==> src/rtl/rf_write_arbiter_pkg.sv <==
// Shared constants and types for the register-file write arbiter.
package rf_write_arbiter_pkg;

  localparam int unsigned ADDR_W_DEF = 5;
  localparam int unsigned DATA_W_DEF = 32;

  // Writes to R0 are architecturally discarded.
  localparam logic [ADDR_W_DEF-1:0] R0_IDX = '0;

  typedef enum logic {
    IDLE,
    STALL
  } stall_state_t;

endpackage

==> src/rtl/rf_write_arbiter_if.sv <==
// Bus between the pipeline (WB, aux writer, ID, hazard unit) and the arbiter.
interface rf_write_arbiter_if
  import rf_write_arbiter_pkg::*;
#(
  parameter int unsigned DEPTH  = 4,
  parameter int unsigned DATA_W = DATA_W_DEF,
  parameter int unsigned ADDR_W = ADDR_W_DEF
) ();

  localparam int unsigned CNT_W = $clog2(DEPTH + 1);

  logic              wb_en;
  logic [ADDR_W-1:0] wb_dest;
  logic [DATA_W-1:0] wb_data;

  logic              aux_valid;
  logic              aux_ready;
  logic [ADDR_W-1:0] aux_dest;
  logic [DATA_W-1:0] aux_data;

  logic [ADDR_W-1:0] id_src1;
  logic [ADDR_W-1:0] id_src2;

  logic              rf_we;
  logic [ADDR_W-1:0] rf_dest;
  logic [DATA_W-1:0] rf_data;

  logic              raw_hazard;
  logic              stall_req;
  logic [CNT_W-1:0]  fifo_count;

  // Pipeline side.
  modport master (
    output wb_en, wb_dest, wb_data,
    output aux_valid, aux_dest, aux_data,
    output id_src1, id_src2,
    input  aux_ready, rf_we, rf_dest, rf_data,
    input  raw_hazard, stall_req, fifo_count
  );

  // Arbiter side.
  modport slave (
    input  wb_en, wb_dest, wb_data,
    input  aux_valid, aux_dest, aux_data,
    input  id_src1, id_src2,
    output aux_ready, rf_we, rf_dest, rf_data,
    output raw_hazard, stall_req, fifo_count
  );

endinterface

==> src/rtl/rf_write_arbiter_fifo.sv <==
// Auxiliary write buffer: circular storage with per-entry dest/valid taps.
module aux_write_fifo #(
  parameter int unsigned DEPTH  = 4,
  parameter int unsigned DATA_W = 32,
  parameter int unsigned ADDR_W = 5
) (
  input  logic                          clk,
  input  logic                          rst,
  input  logic                          push,
  input  logic [ADDR_W-1:0]             push_dest,
  input  logic [DATA_W-1:0]             push_data,
  input  logic                          pop,
  output logic [ADDR_W-1:0]             head_dest,
  output logic [DATA_W-1:0]             head_data,
  output logic [$clog2(DEPTH+1)-1:0]    count,
  output logic                          empty,
  output logic [DEPTH-1:0][ADDR_W-1:0]  entry_dest,
  output logic [DEPTH-1:0]              entry_valid
);

  localparam int unsigned PTR_W = $clog2(DEPTH);
  localparam int unsigned CNT_W = $clog2(DEPTH + 1);

  logic [DEPTH-1:0][ADDR_W-1:0] dest_mem;
  logic [DATA_W-1:0]            data_mem [DEPTH];
  logic [PTR_W-1:0]             wr_ptr;
  logic [PTR_W-1:0]             rd_ptr;
  logic [PTR_W-1:0]             offset;

  assign empty      = (count == '0);
  assign head_dest  = dest_mem[rd_ptr];
  assign head_data  = data_mem[rd_ptr];
  assign entry_dest = dest_mem;

  // Entry storage; contents need no reset since validity comes from count.
  always_ff @(posedge clk) begin
    if (push) begin
      dest_mem[wr_ptr] <= push_dest;
      data_mem[wr_ptr] <= push_data;
    end
  end

  // Pointers and occupancy; pointers wrap naturally since DEPTH is a power of two.
  always_ff @(posedge clk) begin
    if (rst) begin
      wr_ptr <= '0;
      rd_ptr <= '0;
      count  <= '0;
    end else begin
      if (push) wr_ptr <= wr_ptr + 1'b1;
      if (pop)  rd_ptr <= rd_ptr + 1'b1;
      case ({push, pop})
        2'b10:   count <= count + 1'b1;
        2'b01:   count <= count - 1'b1;
        default: count <= count;
      endcase
    end
  end

  // An entry is live when its distance from the read pointer is below count.
  always_comb begin
    entry_valid = '0;
    offset      = '0;
    for (int unsigned i = 0; i < DEPTH; i++) begin
      offset         = PTR_W'(i) - rd_ptr;
      entry_valid[i] = (CNT_W'(offset) < count);
    end
  end

endmodule

==> src/rtl/rf_write_arbiter.sv <==
// Register-file write port arbiter: WB priority, buffered aux writes,
// RAW hazard flagging against buffered writes and starvation stall request.
module rf_write_arbiter
  import rf_write_arbiter_pkg::*;
#(
  parameter int unsigned DEPTH        = 4,
  parameter int unsigned STARVE_LIMIT = 8,
  parameter int unsigned DATA_W       = DATA_W_DEF,
  parameter int unsigned ADDR_W       = ADDR_W_DEF
) (
  input  logic              clk,
  input  logic              rst,
  rf_write_arbiter_if.slave bus
);

  localparam int unsigned CNT_W = $clog2(DEPTH + 1);
  localparam int unsigned STV_W = $clog2(STARVE_LIMIT + 1);
  localparam logic [ADDR_W-1:0] R0 = ADDR_W'(R0_IDX);

  logic [ADDR_W-1:0]            head_dest;
  logic [DATA_W-1:0]            head_data;
  logic [CNT_W-1:0]             count;
  logic                         empty;
  logic [DEPTH-1:0][ADDR_W-1:0] entry_dest;
  logic [DEPTH-1:0]             entry_valid;

  logic                         aux_ready;
  logic                         push;
  logic                         pop;
  logic                         hazard;
  logic [STV_W-1:0]             starve_cnt;
  logic [STV_W-1:0]             starve_next;
  stall_state_t                 state;

  assign aux_ready = (count != CNT_W'(DEPTH));
  assign push      = bus.aux_valid & aux_ready;
  // No draining while reset is held so buffered entries are discarded unwritten.
  assign pop       = ~rst & ~bus.wb_en & ~empty;

  aux_write_fifo #(
    .DEPTH  (DEPTH),
    .DATA_W (DATA_W),
    .ADDR_W (ADDR_W)
  ) u_fifo (
    .clk         (clk),
    .rst         (rst),
    .push        (push),
    .push_dest   (bus.aux_dest),
    .push_data   (bus.aux_data),
    .pop         (pop),
    .head_dest   (head_dest),
    .head_data   (head_data),
    .count       (count),
    .empty       (empty),
    .entry_dest  (entry_dest),
    .entry_valid (entry_valid)
  );

  assign bus.aux_ready  = aux_ready;
  assign bus.fifo_count = count;
  assign bus.rf_we      = bus.wb_en | (pop & (head_dest != R0));
  assign bus.rf_dest    = bus.wb_en ? bus.wb_dest : head_dest;
  assign bus.rf_data    = bus.wb_en ? bus.wb_data : head_data;
  assign bus.raw_hazard = hazard & ~rst;

  // Compare both ID sources against every live, non-R0 buffered destination.
  always_comb begin
    hazard = 1'b0;
    for (int unsigned i = 0; i < DEPTH; i++) begin
      if (entry_valid[i] && (entry_dest[i] != R0) &&
          ((entry_dest[i] == bus.id_src1) || (entry_dest[i] == bus.id_src2))) begin
        hazard = 1'b1;
      end
    end
  end

  // Next starvation count: cleared by a pop or an empty FIFO, saturating otherwise.
  always_comb begin
    starve_next = starve_cnt;
    if (pop || empty) begin
      starve_next = '0;
    end else if (bus.wb_en && (starve_cnt != STV_W'(STARVE_LIMIT))) begin
      starve_next = starve_cnt + 1'b1;
    end
  end

  // Starvation counter and stall FSM; looking at starve_next makes stall_req
  // rise on the cycle right after the counter reaches the limit.
  always_ff @(posedge clk) begin
    if (rst) begin
      starve_cnt    <= '0;
      state         <= IDLE;
      bus.stall_req <= 1'b0;
    end else begin
      starve_cnt <= starve_next;
      case (state)
        IDLE: begin
          if (starve_next == STV_W'(STARVE_LIMIT)) begin
            state         <= STALL;
            bus.stall_req <= 1'b1;
          end
        end
        STALL: begin
          if (pop) begin
            state         <= IDLE;
            bus.stall_req <= 1'b0;
          end
        end
      endcase
    end
  end

endmodule
==> src/flat_wrapper.sv <==
// flat-port wrapper written by rule: the top's interface ports become plain ports
module rf_write_arbiter_flat import rf_write_arbiter_pkg::*;
#(
  parameter int unsigned DEPTH        = 4,
  parameter int unsigned STARVE_LIMIT = 8,
  parameter int unsigned DATA_W       = DATA_W_DEF,
  parameter int unsigned ADDR_W       = ADDR_W_DEF
)
  (clk, rst, bus_wb_en, bus_wb_dest, bus_wb_data, bus_aux_valid, bus_aux_dest, bus_aux_data, bus_id_src1, bus_id_src2, bus_aux_ready, bus_rf_we, bus_rf_dest, bus_rf_data, bus_raw_hazard, bus_stall_req, bus_fifo_count);
  rf_write_arbiter_if #(.DEPTH(DEPTH), .DATA_W(DATA_W), .ADDR_W(ADDR_W)) bus_i ();
  input  logic clk;
  input  logic rst;
  input wire logic [$bits(bus_i.wb_en)-1:0] bus_wb_en;
  input wire logic [$bits(bus_i.wb_dest)-1:0] bus_wb_dest;
  input wire logic [$bits(bus_i.wb_data)-1:0] bus_wb_data;
  input wire logic [$bits(bus_i.aux_valid)-1:0] bus_aux_valid;
  input wire logic [$bits(bus_i.aux_dest)-1:0] bus_aux_dest;
  input wire logic [$bits(bus_i.aux_data)-1:0] bus_aux_data;
  input wire logic [$bits(bus_i.id_src1)-1:0] bus_id_src1;
  input wire logic [$bits(bus_i.id_src2)-1:0] bus_id_src2;
  output wire logic [$bits(bus_i.aux_ready)-1:0] bus_aux_ready;
  output wire logic [$bits(bus_i.rf_we)-1:0] bus_rf_we;
  output wire logic [$bits(bus_i.rf_dest)-1:0] bus_rf_dest;
  output wire logic [$bits(bus_i.rf_data)-1:0] bus_rf_data;
  output wire logic [$bits(bus_i.raw_hazard)-1:0] bus_raw_hazard;
  output wire logic [$bits(bus_i.stall_req)-1:0] bus_stall_req;
  output wire logic [$bits(bus_i.fifo_count)-1:0] bus_fifo_count;
  assign bus_i.wb_en = bus_wb_en;
  assign bus_i.wb_dest = bus_wb_dest;
  assign bus_i.wb_data = bus_wb_data;
  assign bus_i.aux_valid = bus_aux_valid;
  assign bus_i.aux_dest = bus_aux_dest;
  assign bus_i.aux_data = bus_aux_data;
  assign bus_i.id_src1 = bus_id_src1;
  assign bus_i.id_src2 = bus_id_src2;
  assign bus_aux_ready = bus_i.aux_ready;
  assign bus_rf_we = bus_i.rf_we;
  assign bus_rf_dest = bus_i.rf_dest;
  assign bus_rf_data = bus_i.rf_data;
  assign bus_raw_hazard = bus_i.raw_hazard;
  assign bus_stall_req = bus_i.stall_req;
  assign bus_fifo_count = bus_i.fifo_count;
  rf_write_arbiter #(.DEPTH(DEPTH), .STARVE_LIMIT(STARVE_LIMIT), .DATA_W(DATA_W), .ADDR_W(ADDR_W)) u_core (.clk(clk), .rst(rst), .bus(bus_i));
endmodule
==> config.mk <==
export PLATFORM = ihp-sg13g2
export DESIGN_NAME = rf_write_arbiter_flat
export DESIGN_NICKNAME = d
export VERILOG_FILES = /design/src/rtl/rf_write_arbiter_pkg.sv /design/src/rtl/rf_write_arbiter_if.sv /design/src/rtl/rf_write_arbiter_fifo.sv /design/src/rtl/rf_write_arbiter.sv /design/src/flat_wrapper.sv
export SDC_FILE = /design/constraint.sdc
export NUM_CORES = 1
export LEC_CHECK = 0
export BUFFER_PORTS_ARGS = -buffer_cell sg13g2_buf_4
export CORE_AREA = 22 22 206 209
export DETAILED_ROUTE_END_ITERATION = 8
export DIE_AREA = 0 0 228 231
export GPL_TIMING_DRIVEN = 0
export MAX_ROUTING_LAYER = Metal4
export PLACE_DENSITY_LB_ADDON = 0.2
export SYNTH_ARGS = -nofsm -noshare
export SYNTH_HDL_FRONTEND = slang
export SYNTH_SLANG_ARGS = --single-unit
export TNS_END_PERCENT = 20
==> constraint.sdc <==
create_clock -name clk -period 1.5 [get_ports clk]
set_input_delay 0.15 -clock clk [delete_from_list [all_inputs] [get_ports clk]]
set_output_delay 0.15 -clock clk [all_outputs]
set_load 0.02 [all_outputs]
==> ihp-sg13g2_excerpts/config.mk <==
# From ihp-sg13g2/config.mk (excerpt)
# The design's config.mk overrides what is set with ?=.
export DONT_USE_CELLS += \
sg13g2_lgcp_1 \
sg13g2_sighold \
sg13g2_slgcp_1 \
sg13g2_dfrbp_2
export CORE_MARGIN ?= 17.5
export PLACE_DENSITY ?= 0.65
export MIN_ROUTING_LAYER    ?= Metal2
export MAX_ROUTING_LAYER    ?= Metal5
==> ihp-sg13g2_excerpts/tech.lef <==
# From ihp-sg13g2/lef/sg13g2_tech.lef (excerpt)
LAYER Metal1
  TYPE ROUTING ;
  DIRECTION HORIZONTAL ;
  PITCH 0.42 ;
  WIDTH 0.16 ;
END Metal1
LAYER Metal2
  TYPE ROUTING ;
  DIRECTION VERTICAL ;
  PITCH 0.48 ;
  WIDTH 0.20 ;
END Metal2
LAYER Metal3
  TYPE ROUTING ;
  DIRECTION HORIZONTAL ;
  PITCH 0.42 ;
  WIDTH 0.20 ;
END Metal3
LAYER Metal4
  TYPE ROUTING ;
  DIRECTION VERTICAL ;
  PITCH 0.48 ;
  WIDTH 0.20 ;
END Metal4
LAYER Metal5
  TYPE ROUTING ;
  DIRECTION HORIZONTAL ;
  PITCH 0.42 ;
  WIDTH 0.20 ;
END Metal5
# From ihp-sg13g2/lef/sg13g2_stdcell.lef (excerpt)
SITE CoreSite
  CLASS CORE ;
  SIZE 0.48 BY 3.78 ;
END CoreSite
==> ihp-sg13g2_excerpts/setRC.tcl <==
# From ihp-sg13g2/setRC.tcl (excerpt)
# Resistance in kohm and capacitance in pF, per um of wire. Final timing uses extracted values instead.
set_layer_rc -layer Metal2 -resistance 2.53519E-03 -capacitance 1.69121E-04
set_layer_rc -layer Metal3 -resistance 1.54329E-03 -capacitance 1.82832E-04
set_layer_rc -layer Metal4 -resistance 6.31424E-04 -capacitance 1.66454E-04
set_layer_rc -layer Metal5 -resistance 6.84051E-04 -capacitance 8.57431E-05
set_wire_rc -signal -resistance 2.07259E-03 -capacitance 1.73072E-04
set_wire_rc -clock -resistance 2.48603E-03 -capacitance 1.44812E-04
==> ihp-sg13g2_excerpts/cells.lib <==
/* Parts of the Liberty data used for synthesis and timing (excerpt, values as in the source).
   Cells: for some kinds of gate, the type with the most instances after synthesis of run 1. Some
   cells of the worst setup path after synthesis of run 1 are included. Some of that path's arcs
   have their delay table, in full. Where several tables fit an arc's edges, the slowest sets its
   delay; tables that set no delay on this path are left out. Everything else is left out. */
/* ihp-sg13g2/lib/sg13g2_stdcell_typ_1p20V_25C.lib */
library (sg13g2_stdcell_typ_1p20V_25C) {
  delay_model : table_lookup;
  capacitive_load_unit (1,pf);
  leakage_power_unit : "1pW";
  time_unit : "1ns";
  voltage_unit : "1V";
  input_threshold_pct_fall : 50;
  input_threshold_pct_rise : 50;
  nom_temperature : 25;
  nom_voltage : 1.2;
  output_threshold_pct_fall : 50;
  output_threshold_pct_rise : 50;
  slew_lower_threshold_pct_fall : 20;
  slew_lower_threshold_pct_rise : 20;
  slew_upper_threshold_pct_fall : 80;
  slew_upper_threshold_pct_rise : 80;
  operating_conditions (sg13g2_stdcell_typ_1p20V_25C) {
    process : 1;
    temperature : 25;
    voltage : 1.2;
  }
  lu_table_template (TIMING_DELAY_7x7ds1) {
    variable_1 : input_net_transition;
    variable_2 : total_output_net_capacitance;
  }
  cell (sg13g2_buf_8) {
    area : 23.5872;
    cell_leakage_power : 692.69;
    pin (X) {
      direction : "output";
      function : "A";
      max_capacitance : 2.4;
    }
    pin (A) {
      direction : "input";
      capacitance : 0.00856578;
    }
  }
  cell (sg13g2_dfrbpq_1) {
    area : 48.9888;
    cell_leakage_power : 510.516;
    pin (Q) {
      direction : "output";
      function : "IQ";
      max_capacitance : 0.3;
    }
    pin (CLK) {
      direction : "input";
      capacitance : 0.00276968;
    }
    pin (D) {
      direction : "input";
      capacitance : 0.00141962;
    }
    pin (RESET_B) {
      direction : "input";
      capacitance : 0.00508666;
    }
    ff (IQ,IQN) {
      clear : "RESET_B'";
      clocked_on : "CLK";
      next_state : "D";
    }
  }
  cell (sg13g2_mux2_1) {
    area : 18.144;
    cell_leakage_power : 246.339;
    pin (X) {
      direction : "output";
      function : "(!S*A0)+(S*A1)";
      max_capacitance : 0.3;
    }
    pin (A0) {
      direction : "input";
      capacitance : 0.00278055;
    }
    pin (A1) {
      direction : "input";
      capacitance : 0.00288461;
    }
    pin (S) {
      direction : "input";
      capacitance : 0.00505031;
    }
  }
  cell (sg13g2_mux4_1) {
    area : 38.1024;
    pin (X) {
      direction : "output";
      function : "(A0*(!S0*!S1))+(A1*(S0*!S1))+(A2*(!S0*S1))+(A3*(S0*S1))";
      max_capacitance : 0.3;
      timing () {
        related_pin : "S0";
        timing_sense : negative_unate;
        timing_type : combinational;
        when : "(A2 * !A3 * S1)";
        cell_fall (TIMING_DELAY_7x7ds1) {
          index_1 ("0.0186, 0.0966, 0.174, 0.3294, 0.6408, 1.263, 2.5074");
          index_2 ("0.001, 0.0234, 0.039, 0.0648, 0.108, 0.18, 0.3");
          values ( \
            "0.194835, 0.275779, 0.316005, 0.376246, 0.473544, 0.633285, 0.898353", \
            "0.234428, 0.315231, 0.355565, 0.416041, 0.513167, 0.672991, 0.938279", \
            "0.259685, 0.3404, 0.380296, 0.440952, 0.538142, 0.697789, 0.963171", \
            "0.296848, 0.377372, 0.417106, 0.477745, 0.574825, 0.734406, 0.999884", \
            "0.352369, 0.433161, 0.472763, 0.533236, 0.630368, 0.789764, 1.05485", \
            "0.432988, 0.514317, 0.554269, 0.61458, 0.711835, 0.871289, 1.13639", \
            "0.545097, 0.628162, 0.66899, 0.729649, 0.827378, 0.987331, 1.25271" \
          );
        }
      }
    }
    pin (A0) {
      direction : "input";
      capacitance : 0.0027824;
    }
    pin (A1) {
      direction : "input";
      capacitance : 0.00275974;
    }
    pin (A2) {
      direction : "input";
      capacitance : 0.00278105;
    }
    pin (A3) {
      direction : "input";
      capacitance : 0.00284281;
    }
    pin (S0) {
      direction : "input";
      capacitance : 0.00824878;
    }
    pin (S1) {
      direction : "input";
      capacitance : 0.00501805;
    }
  }
  cell (sg13g2_nand2b_1) {
    area : 9.072;
    pin (Y) {
      direction : "output";
      function : "!(!A_N*B)";
      max_capacitance : 0.3;
      timing () {
        related_pin : "B";
        timing_sense : negative_unate;
        timing_type : combinational;
        cell_fall (TIMING_DELAY_7x7ds1) {
          index_1 ("0.0186, 0.0966, 0.174, 0.3294, 0.6408, 1.263, 2.5074");
          index_2 ("0.001, 0.0234, 0.039, 0.0648, 0.108, 0.18, 0.3");
          values ( \
            "0.0378554, 0.132506, 0.196462, 0.302053, 0.478916, 0.773413, 1.26427", \
            "0.0611691, 0.167966, 0.232847, 0.338875, 0.515902, 0.81089, 1.30158", \
            "0.0754259, 0.198831, 0.266945, 0.37446, 0.551809, 0.846785, 1.33795", \
            "0.0940075, 0.24977, 0.326231, 0.441276, 0.622631, 0.918241, 1.40941", \
            "0.118875, 0.329258, 0.423382, 0.556032, 0.754215, 1.0608, 1.55492", \
            "0.15409, 0.447406, 0.570418, 0.737968, 0.97323, 1.31611, 1.83709", \
            "0.205912, 0.609021, 0.783527, 1.00924, 1.31097, 1.72908, 2.32408" \
          );
        }
      }
    }
    pin (A_N) {
      direction : "input";
      capacitance : 0.00224218;
    }
    pin (B) {
      direction : "input";
      capacitance : 0.00302537;
    }
  }
  cell (sg13g2_o21ai_1) {
    area : 9.072;
    pin (Y) {
      direction : "output";
      function : "!((A1+A2)*B1)";
      max_capacitance : 0.3;
      timing () {
        related_pin : "A2";
        timing_sense : negative_unate;
        timing_type : combinational;
        cell_rise (TIMING_DELAY_7x7ds1) {
          index_1 ("0.0186, 0.0966, 0.174, 0.3294, 0.6408, 1.263, 2.5074");
          index_2 ("0.001, 0.0234, 0.039, 0.0648, 0.108, 0.18, 0.3");
          values ( \
            "0.0584838, 0.216364, 0.323736, 0.501108, 0.797254, 1.29094, 2.11355", \
            "0.0878974, 0.251992, 0.359716, 0.537206, 0.834034, 1.32767, 2.1505", \
            "0.108542, 0.286795, 0.394957, 0.572486, 0.869307, 1.3633, 2.186", \
            "0.138326, 0.351492, 0.466028, 0.646014, 0.942668, 1.43697, 2.25916", \
            "0.182284, 0.454787, 0.590403, 0.787454, 1.09313, 1.58775, 2.4096", \
            "0.246029, 0.602823, 0.773941, 1.01491, 1.36082, 1.8818, 2.7062", \
            "0.341258, 0.812032, 1.03885, 1.34698, 1.78162, 2.39048, 3.28783" \
          );
        }
      }
    }
    pin (A1) {
      direction : "input";
      capacitance : 0.00337155;
    }
    pin (A2) {
      direction : "input";
      capacitance : 0.0033406;
    }
    pin (B1) {
      direction : "input";
      capacitance : 0.00320963;
    }
  }
  cell (sg13g2_xor2_1) {
    area : 14.5152;
    cell_leakage_power : 184.817;
    pin (X) {
      direction : "output";
      function : "(A^B)";
      max_capacitance : 0.3;
    }
    pin (A) {
      direction : "input";
      capacitance : 0.00574527;
    }
    pin (B) {
      direction : "input";
      capacitance : 0.00513561;
    }
  }
}
-- Cells and area after synthesis of run 1, for the excerpt's cell types
- cells by type (cell type ; number ; area (um^2)):
    mux2_1 ; 183 ; 3320.4
    dfrbpq_1 ; 163 ; 7985.2
    mux4_1 ; 37 ; 1409.8
    xor2_1 ; 28 ; 406.4
    buf_8 ; 15 ; 353.8
    o21ai_1 ; 8 ; 72.6
    nand2b_1 ; 4 ; 36.3
    other types (23) ; 134 ; 1384.4
    total ; 572 ; 14968.8

-- Cell delays on the worst setup path before layout of run 1
Ideal clock, no wire load.
- path kind: reg-to-output
- clock arrival at the launching flip-flop: 0.0000 ns
- arcs (cell type ; timing arc ; transitions ; input slew (ns) ; fanout ; load capacitance (pF) ; cell delay (ns)):
    dfrbpq_1 ; CLK to Q ; rise to rise ; 0.0000 ; 3 ; 0.0160 ; 0.1908
    buf_2 ; A to X ; rise to rise ; 0.0746 ; 10 ; 0.0552 ; 0.1657
    mux4_1 ; S0 to X ; rise to fall ; 0.1214 ; 2 ; 0.0052 ; 0.2577
    or4_1 ; B to X ; fall to fall ; 0.0459 ; 1 ; 0.0032 ; 0.1990
    o21ai_1 ; A2 to Y ; fall to rise ; 0.0426 ; 1 ; 0.0031 ; 0.0828
    nand2b_1 ; B to Y ; rise to fall ; 0.0712 ; 1 ; 0.0200 ; 0.1408
- arrival: 1.0368 ns
- data required time: 1.3500 ns
- slack: 0.3132 ns

==> results of run 1 <==
==> power by group <==
group          switching (mW)  internal (mW)
Clock                    1.43           3.17
Sequential              0.501           7.28
Combinational            1.01           1.83
Total                    2.94           12.3
==> tightest hold or removal path: cells and delay by family <==
| kind | cells | cell delay [ps] |
|---|---|---|
| buf+inv | 1 | 60 |
| simple gates | 2 | 140 |
| compound gates | 1 | 60 |
==> logic make-up after synthesis <==
family,count (synthesis)
xor+xnor,47
mux,220
compound gates,27
buf+inv,42
flops,163
simple gates,72
other cells,1
==> routing by layer <==
metal   up-vias  share of wire
Metal1     3026              -
Metal2     2671           0.56
Metal3      115           0.42
Metal4        0          0.019
Metal5        -              0
==> sequential cells by signal, indices dropped and copies added, names as in the netlist, named ones only <==
| signal | cells |
|---|---|
| u_core.starve_cnt | 4 |
| u_core.u_fifo.wr_ptr | 2 |
| u_core.bus.stall_req | 1 |
| u_core.u_fifo.rd_ptr | 2 |
| u_core.u_fifo.data_mem | 128 |
| u_core.u_fifo.count | 3 |
| u_core.u_fifo.entry_dest | 20 |
| u_core.state | 1 |
==> stage by stage <==
step	util	TNS, ps	hold WS (ps)	cells	total power, mW
floorplan	-	0	211	734	9.34
global placement	0.530	0	288	865	10.1
detailed placement	0.537	-55930	291	898	10.3
CTS	0.619	-412	37.2	1014	15.1
global route	0.635	-2140	42.2	1026	15.8
finish	0.635	-284	69.1	1026	15.2
==> area by class of cell <==
cell class / count / area, um^2 / share of cell area
Buffer: 31 / 628 / 0.0290
Clock buffer: 49 / 1500 / 0.0696
Clock inverter: 3 / 16.3 / 0.000755
Inverter: 6 / 32.7 / 0.00151
Multi-Input combinational cell: 366 / 6380 / 0.295
Sequential cell: 163 / 8000 / 0.370
Tie cell: 163 / 1180 / 0.0547
Timing Repair Buffer: 245 / 3870 / 0.179
==> layout by cell type, fill, tap and decap left out, types with 4 or more instances in the layout <==
cell type / n
buf_8: 67
buf_2: 7
buf_16: 32
nor4_1: 5
o21ai_1: 8
mux2_1: 183
nand2b_1: 4
nand3_1: 12
buf_1: 47
mux4_1: 37
nand2_1: 9
buf_4: 134
dfrbpq_1: 156
nor2_1: 13
nor2_2: 5
dfrbpq_2: 7
a21oi_2: 5
xnor2_1: 19
xor2_1: 28
tiehi: 163
inv_1: 9
dlygate4sd3_1: 38
nor3_1: 11
a21oi_1: 11
==> final timing paths <==
check | start | endpoint | slack, ps
worst max register to register | u_core.u_fifo.count[1] | u_core.u_fifo.data_mem[2][22] | 30
worst max-delay path | u_core.u_fifo.rd_ptr[0] | bus_rf_we | -130
worst min-delay path | bus_wb_en | u_core.starve_cnt[3] | 70
worst min register to register | u_core.starve_cnt[3] | u_core.starve_cnt[3] | 300
==> repair_timing <==
item / 4_1_cts / 5_1_grt
resized for setup: 88 / 41
pin swaps: 7 / 11
hold buffers: 38 / 0
endpoints found under the setup margin: 172 / 84
setup buffers: 29 / 21
hold endpoints to repair: 150 / 0
==> metrics.txt, run 1 <==
status=finished with violations; failing checks=fanout limit, setup timing; WP data required=1350 ps; Top delay family on crit path=simple AND/OR/NAND/NOR gates; WP data arrival=1480 ps; crit path max fanout=3; gpl congestion=0.654; FP Rows=49; ys flop type=dfrbpq_1; Metal4 WL=632 um; syn_area_per_cell=26.2 um^2; global route hottest layer=Metal2; Clock Sinks=163; Via density=5.66; Slew Viols, Final=0; n_taps=0; pin count of the biggest net entering global routing=17; Commonest cells post-synth=mux2_1 (183), dfrbpq_1 (163), mux4_1 (37); wl on Metal2=18,400 um; pre-CTS WS=-625 ps; VDD IR max=7.76 mV; max incr delay on CP=230 ps; drt pass-1 iters=4; H-tree Lvls=5; total gr overflow=0; setup ws final=-134 ps; total wire length=33,000 um; worst-path cell chain=buf_8 -> buf_16 -> mux4_1 -> or4_1 -> o21ai_1 -> nand2b_1 -> buf_8; Max clock buf depth=3; sequential-to-total area share from yosys stat=0.533; post-synth top area share=0.533; Metal4 Use GR=0; Metal3 global-route usage=0.128; # port buffers=131; die extent in y=231 um; synth unique cells=30; r2r worst-path depth=11; biggest area consumer among synthesized cells=dfrbpq_1; Post-DP Area=18,300 um^2; Ports=132; CP Class=reg -> out; largest family of logic cells by synthesized area=multiplexers; Worst Hold Class=in -> reg; vias in the first global route=6,429; Pwr Density=704 nW/um^2; xor-xnor portion of the synthesized cell area=0.0456; Yosys reg bits=163; share of cells above drive strength 1=0.254; via total after detailed routing=5,812; Final setup viols=3; Root Driver=buf_8; fmax=612 MHz; maxcap violations=0; Pleak=992 nW; Crit path buffers/inverters=3; top cells by area, synth=dfrbpq_1 (53%), mux2_1 (22%), mux4_1 (9.4%); Routed Antenna Nets=0; Core Area=34,100 um^2; Metal3 wire length=14,000 um; ant diodes=0; area growth from synthesis to layout=44.4%; GRT Total Usage=0.117; first-pass GRT wire length=49,900 um; RSZ-0062 raised after global routing=true; slowest stage cell, crit path=mux4_1; multiplexer area fraction after synthesis=0.316; Initial Utilization=0.440; Final Hold Viols=0; number of antenna violations at the first check in global routing=0; Simple-Gate Fraction of Synth Area=0.0439; Syn Std Cell Area=15,000 um^2; grt Metal2 use=0.219; Tmin final=1630 ps; die width=228 um; WP depth=7; max-fanout violation count=1; Fillers=1,560; Slew HR=0.900; fin crit share=1.09; Net count, final=1,113; Reg clk slew, reported paths=20 ps; Crit path top cell by count=buf_8; CTS Buf Count=49; Setup crit end kind=primary output; compound-gate portion of the synthesized area=0.0178; most common cell in the netlist=mux2_1; drc violations=0; die area=52,700 um^2; Ys Warns=1; Final Skew=8.18 ps; measured slew at the worst slew-check pin=250 ps; DP HPWL=25,100 um; synthesized instance count=572; Detailed Route Iter0 Violations=223; Hold Crit Depth=4; CTS tree=done; Finished Cell Area=21,600 um^2; Clock Latency Late Sink=370 ps; CP Launch Type=flip-flop; WL/cell=32.2 um
Power figures use the tool's default switching activity.
==> inputs of run 2 (changes only) <==
==> constraint.sdc (replaced) <==
create_clock -name clk -period 1.55 [get_ports clk]
set_input_delay 0.155 -clock clk [delete_from_list [all_inputs] [get_ports clk]]
set_output_delay 0.155 -clock clk [all_outputs]
set_load 0.02 [all_outputs]
==> run 2 against run 1 <==
The run still ends with fanout limit, setup timing unresolved. Utilization down 1.1 points. Wire length down 0.69%. Critical path depth unchanged. Sequential power down 3.3%. Cell area down 1.7%. Clock power down 3%. Largest power group unchanged. Highest routed layer unchanged.
==> metrics.txt, run 2 (synthesis gave the netlist of run 1 again) <==
die extent in y=231 um (unchanged); Pwr Density=691 nW/um^2 (-1.9%); CP endpoint=bus_rf_we; Routed Antenna Nets=0 (unchanged); fin crit share=1.06; Detailed Route Iter0 Violations=272 (+22%); PnR Total Power=14.7 mW (-3.6%); Worst Hold Class=in -> reg; Net count, final=1,096 (-1.5%); R2R setup slack=80 ps (+50 ps); Reg clk slew, reported paths=30 ps (about the same); CTS tree=done; status=finished with violations; Pleak=1010 nW (+1.5%); gpl congestion=0.654 (unchanged); Slew Viols, Final=0 (unchanged); Comb pwr share=0.183 (-0.004); Final Hold Viols=0 (unchanged); vias in the first global route=6,384 (-0.70%); WP data arrival=1490 ps (about the same); max incr delay on CP=230 ps (about the same); WL/cell=32.5 um (+0.98%); placed cells=898 (unchanged); Ports=132 (unchanged); CP Class=reg -> out; Max clock buf depth=3 (unchanged); # port buffers=131 (unchanged); Seq pwr share=0.513 (+0.002); FP Rows=49 (unchanged); drt pass-1 iters=5 (+1); crit path max fanout=3 (unchanged); drc violations=0 (unchanged); Final Skew=3.65 ps (-4.53 ps); Hold Crit Depth=4 (unchanged); RSZ-0062 raised after global routing=true; Final setup viols=2 (-1); total gr overflow=0 (unchanged); Net Sw Frac=0.193 (about the same); pin count of the biggest net entering global routing=17 (unchanged); number of antenna violations at the first check in global routing=0 (unchanged); total wire length=32,800 um (-0.69%); WP depth=7 (unchanged); maxcap violations=0 (unchanged); CTS Buf Count=49 (unchanged); fmax=606 MHz; setup ws final=-99.2 ps (+34.6 ps); Worst Setup SP=u_core.u_fifo.rd_ptr[0]; slowest stage cell, crit path=mux4_1; die width=228 um (unchanged); n_taps=0 (unchanged); Fillers=1,586 (+1.7%); H-tree Lvls=5 (unchanged); Via density=5.69 (+0.43%); Initial Utilization=0.440 (unchanged); measured slew at the worst slew-check pin=382 ps (+132 ps); Slew HR=0.848 (-0.0525); hold_ws=76.6 ps (+7.42 ps); fin cells=1,009 (-1.7%); max-fanout violation count=1 (unchanged); worst-path cell chain=buf_8 -> buf_16 -> mux4_1 -> or4_1 -> o21ai_1 -> nand2b_1 -> buf_8; area growth from synthesis to layout=41.9%; Root Driver=buf_8; Core Area=34,100 um^2 (unchanged); first-pass GRT wire length=49,500 um (-0.66%); Top delay family on crit path=simple AND/OR/NAND/NOR gates; register with the most flip-flops=u_core.u_fifo.data_mem; Reg-to-Reg End=u_core.u_fifo.data_mem[2][22]; Clock Sinks=163 (unchanged); Setup crit end kind=primary output; commonest non-fill, non-tap cell in the layout=mux2_1; r2r worst-path depth=11 (unchanged); GRT Total Usage=0.116 (-0.000809); Largest register FFs=128 (unchanged); clock network power share=0.303 (about the same); die area=52,700 um^2 (unchanged); sw power=2.83 mW (-3.7%); Clock Latency Late Sink=370 ps (about the same); via total after detailed routing=5,740 (-1.2%); Int Pwr=11.8 mW (-3.6%); CP Launch Type=flip-flop; share of cells above drive strength 1=0.258 (+0.00329); Crit Reg-Reg Startpoint=u_core.u_fifo.count[1]; failing checks=fanout limit, setup timing; DP HPWL=25,100 um (unchanged); post-route setup TNS=-186 ps (+98.0 ps); VDD IR max=6.33 mV (-18%); most frequent cells in the layout=mux2_1 (183), tiehi (163), dfrbpq_1 (156); ant diodes=0 (unchanged); Crit path buffers/inverters=3 (unchanged); Crit path top cell by count=buf_8; pre-CTS WS=-575 ps (+50.0 ps); Tmin final=1650 ps; WP data required=1390 ps (+40 ps)
## run 2: cell type report
cell class / count / area, um^2 / area share
Sequential cell: 163 / 8000 / 0.376
Multi-Input combinational cell: 366 / 6380 / 0.300
Timing Repair Buffer: 226 / 3480 / 0.164
Clock buffer: 49 / 1500 / 0.0708
Tie cell: 163 / 1180 / 0.0557
Buffer: 33 / 653 / 0.0307
Inverter: 6 / 32.7 / 0.00154
Clock inverter: 3 / 16.3 / 0.000769
## run 2: worst register-to-register path, stage by stage, from the launching register on
cell and delay [ps]:
dfrbpq_2 200, buf_8 80, buf_8 70, nor2_2 50
a21oi_2 120, buf_8 110, nand3b_1 140, buf_8 130
buf_8 100, buf_8 80, buf_4 110, mux2_1 150
## run 2: worst min path at each step
stage / from / endpoint / slack, ps
after detailed placement: u_core.starve_cnt[3] / u_core.starve_cnt[3] / 290
after CTS: bus_aux_valid / u_core.u_fifo.count[2] / 40
final: bus_wb_en / u_core.starve_cnt[3] / 80
after global placement: u_core.starve_cnt[3] / u_core.starve_cnt[3] / 290
after global routing: bus_wb_en / u_core.starve_cnt[3] / 60
after floorplan: rst / u_core.u_fifo.count[2] / 220
## run 2: repair_timing
| action | in CTS | in global routing |
|---|---|---|
| setup buffers | 19 | 5 |
| hold buffers | 38 | 0 |
| resized for setup | 76 | 30 |
| endpoints found under the setup margin | 167 | 94 |
| endpoints found under the hold margin | 150 | 0 |
| pin swaps | 6 | 9 |
## run 2: per-stage QoR
stage / utilization / area, um^2
floorplan: - / 16100
global placement: 0.530 / 18000
detailed placement: 0.537 / 18300
CTS: 0.614 / 20900
global route: 0.624 / 21200
finish: 0.624 / 21200
## run 2: power groups by stage
stage | clock network, mW | logic (mW) | registers [mW]
after floorplan | 0 | 1.66 | 7.38
after global placement | 0 | 2.29 | 7.50
after detailed placement | 0 | 2.39 | 7.56
after CTS | 4.50 | 2.59 | 7.53
after global routing | 4.69 | 2.88 | 7.62
final | 4.45 | 2.69 | 7.53
## run 2: routing by layer
| metal | wire, um | up-vias | global-route usage |
|---|---|---|---|
| Metal5 | 0 | - | - |
| Metal4 | 616 | 0 | 0 |
| Metal3 | 13800 | 97 | 0.128 |
| Metal2 | 18400 | 2651 | 0.216 |
| Metal1 | - | 2992 | - |
==> inputs of run 3 (changes only) <==
--- a/config.mk
+++ b/config.mk
@@ -12,6 +12,7 @@
 export GPL_TIMING_DRIVEN = 0
 export MAX_ROUTING_LAYER = Metal4
 export PLACE_DENSITY_LB_ADDON = 0.2
+export SKIP_CTS_REPAIR_TIMING = 1
 export SYNTH_ARGS = -nofsm -noshare
 export SYNTH_HDL_FRONTEND = slang
 export SYNTH_SLANG_ARGS = --single-unit
==> run 3 against run 2 <==
The run still ends with fanout limit, setup timing unresolved. Clock-buffer cell count unchanged. Worst hold slack about the same. Critical path depth unchanged. Fmax increased by 0.50%. Utilization decreased by 0.41 points. Cell count about the same. Critical path type unchanged.
==> metrics.txt, run 3 (synthesis gave the netlist of run 1 again) <==
Net Sw Frac=0.192 (-0.000403); status=finished with violations; Reg clk slew, reported paths=20 ps (about the same); CTS tree=done; die width=228 um (unchanged); number of antenna violations at the first check in global routing=0 (unchanged); r2r worst-path depth=16 (+5); Worst Hold Class=in -> reg; n_taps=0 (unchanged); Tmin final=1640 ps (-8.26 ps); CTS Buf Count=49 (unchanged); total gr overflow=0 (unchanged); WP data arrival=1490 ps (about the same); Initial Utilization=0.440 (unchanged); Reg-to-Reg End=u_core.u_fifo.wr_ptr[0]; Detailed Route Iter0 Violations=249 (-8.5%); Final Skew=4.38 ps (+0.729 ps); R2R setup slack=40 ps (-40 ps); drc violations=0 (unchanged); Clock Sinks=163 (unchanged); Via density=5.64 (-0.85%); Final setup viols=2 (unchanged); FP Rows=49 (unchanged); placed cells=898 (unchanged); share of cells above drive strength 1=0.250 (-0.00719); fin cells=1,010 (+0.099%); WP data required=1390 ps (about the same); Net count, final=1,097 (+0.091%); fmax=609 MHz (+0.50%); measured slew at the worst slew-check pin=388 ps (+6.41 ps); Slew HR=0.845 (-0.00256); GRT Total Usage=0.112 (-0.00344); first-pass GRT wire length=47,800 um (-3.6%); Util after Layout=0.620 (-0.00410); sw power=2.81 mW (-0.66%); clock network power share=0.304 (about the same); Worst Setup SP=u_core.u_fifo.rd_ptr[0]; die extent in y=231 um (unchanged); Largest register FFs=128 (unchanged); maxcap violations=0 (unchanged); pin count of the biggest net entering global routing=17 (unchanged); Pleak=1010 nW (+0.22%); Finished Cell Area=21,100 um^2 (-0.66%); most frequent cells in the layout=mux2_1 (183), tiehi (163), dfrbpq_1 (157); ant diodes=0 (unchanged); commonest non-fill, non-tap cell in the layout=mux2_1; max-fanout violation count=1 (unchanged); Core Area=34,100 um^2 (unchanged); # port buffers=131 (unchanged); die area=52,700 um^2 (unchanged); total wire length=32,600 um (-0.54%); vias in the first global route=6,139 (-3.8%); register with the most flip-flops=u_core.u_fifo.data_mem; failing checks=fanout limit, setup timing; CP endpoint=bus_rf_we; Pwr Density=692 nW/um^2 (+0.20%); Clock Latency Late Sink=370 ps (about the same); H-tree Lvls=5 (unchanged); Max clock buf depth=3 (unchanged); CP Class=reg -> out; setup ws final=-91.0 ps (+8.26 ps); Seq pwr share=0.515 (+0.002); Ports=132 (unchanged); Slew Viols, Final=0 (unchanged); crit path max fanout=4 (+1); Root Driver=buf_8; Setup crit end kind=primary output; CP Launch Type=flip-flop; gpl congestion=0.654 (unchanged); HP Start=bus_wb_en; Post-DP Area=18,300 um^2 (unchanged); via total after detailed routing=5,697 (-0.75%); drt pass-1 iters=4 (-1); area growth from synthesis to layout=41.0%; fin crit share=1.06 (-0.00533); Int Pwr=11.8 mW (-0.41%); VDD IR max=6.62 mV (+4.6%); WL/cell=32.3 um (-0.64%); Comb pwr share=0.181 (-0.002); DP HPWL=25,100 um (unchanged); post-route setup TNS=-160 ps (+25.7 ps); Routed Antenna Nets=0 (unchanged); RSZ-0062 raised after global routing=true; Crit Reg-Reg Startpoint=u_core.u_fifo.count[1]; Final Hold Viols=0 (unchanged)
-- run 3: cell type report --
type / count / area [um^2]
clock buffer: 49 / 1500
inverter: 6 / 32.7
timing repair buffer: 227 / 3390
sequential: 163 / 8000
buffer: 33 / 630
tie: 163 / 1180
multi-input combinational: 366 / 6350
fill: 1606 / 12900
clock inverter: 3 / 16.3
-- run 3: how the worst min path moves through the flow --
stage / cells after the start / slack, ps / end
floorplan: 1 / 220 / u_core.u_fifo.count[2]
global placement: 2 / 290 / u_core.starve_cnt[3]
detailed placement: 2 / 290 / u_core.starve_cnt[3]
CTS: 2 / -90 / u_core.u_fifo.count[2]
global route: 4 / 60 / u_core.starve_cnt[3]
finish: 4 / 80 / u_core.starve_cnt[3]
-- run 3: metrics by stage --
step | hold WS, ps | setup slack (ps) | total power, mW
final | 76.4 | -91.0 | 14.6
after global placement | 288 | 159 | 9.79
after detailed placement | 291 | -575 | 9.94
after CTS | -91.4 | -608 | 14.4
after global routing | 58.2 | -201 | 15.1
after floorplan | 216 | 358 | 9.04
-- run 3: worst max-delay path, stage by stage (launching register included) --
cell and delay [ps]:
dfrbpq_2 200, buf_8 80, buf_16 70, mux4_1 230
or4_1 230, o21ai_1 110, nand2b_1 100, buf_8 100
-- run 3: power by group through the flow --
stage	registers [mW]	clock network [mW]	logic, mW
detailed placement	7.56	0	2.39
finish	7.52	4.45	2.64
CTS	7.52	4.50	2.41
global placement	7.50	0	2.29
floorplan	7.38	0	1.66
global route	7.61	4.69	2.83
-- run 3: layer usage --
metal	wire length (um)	GRT usage	share of wire
Metal5	0	-	0
Metal4	638	0	0.020
Metal3	13700	0.125	0.42
Metal2	18300	0.209	0.56
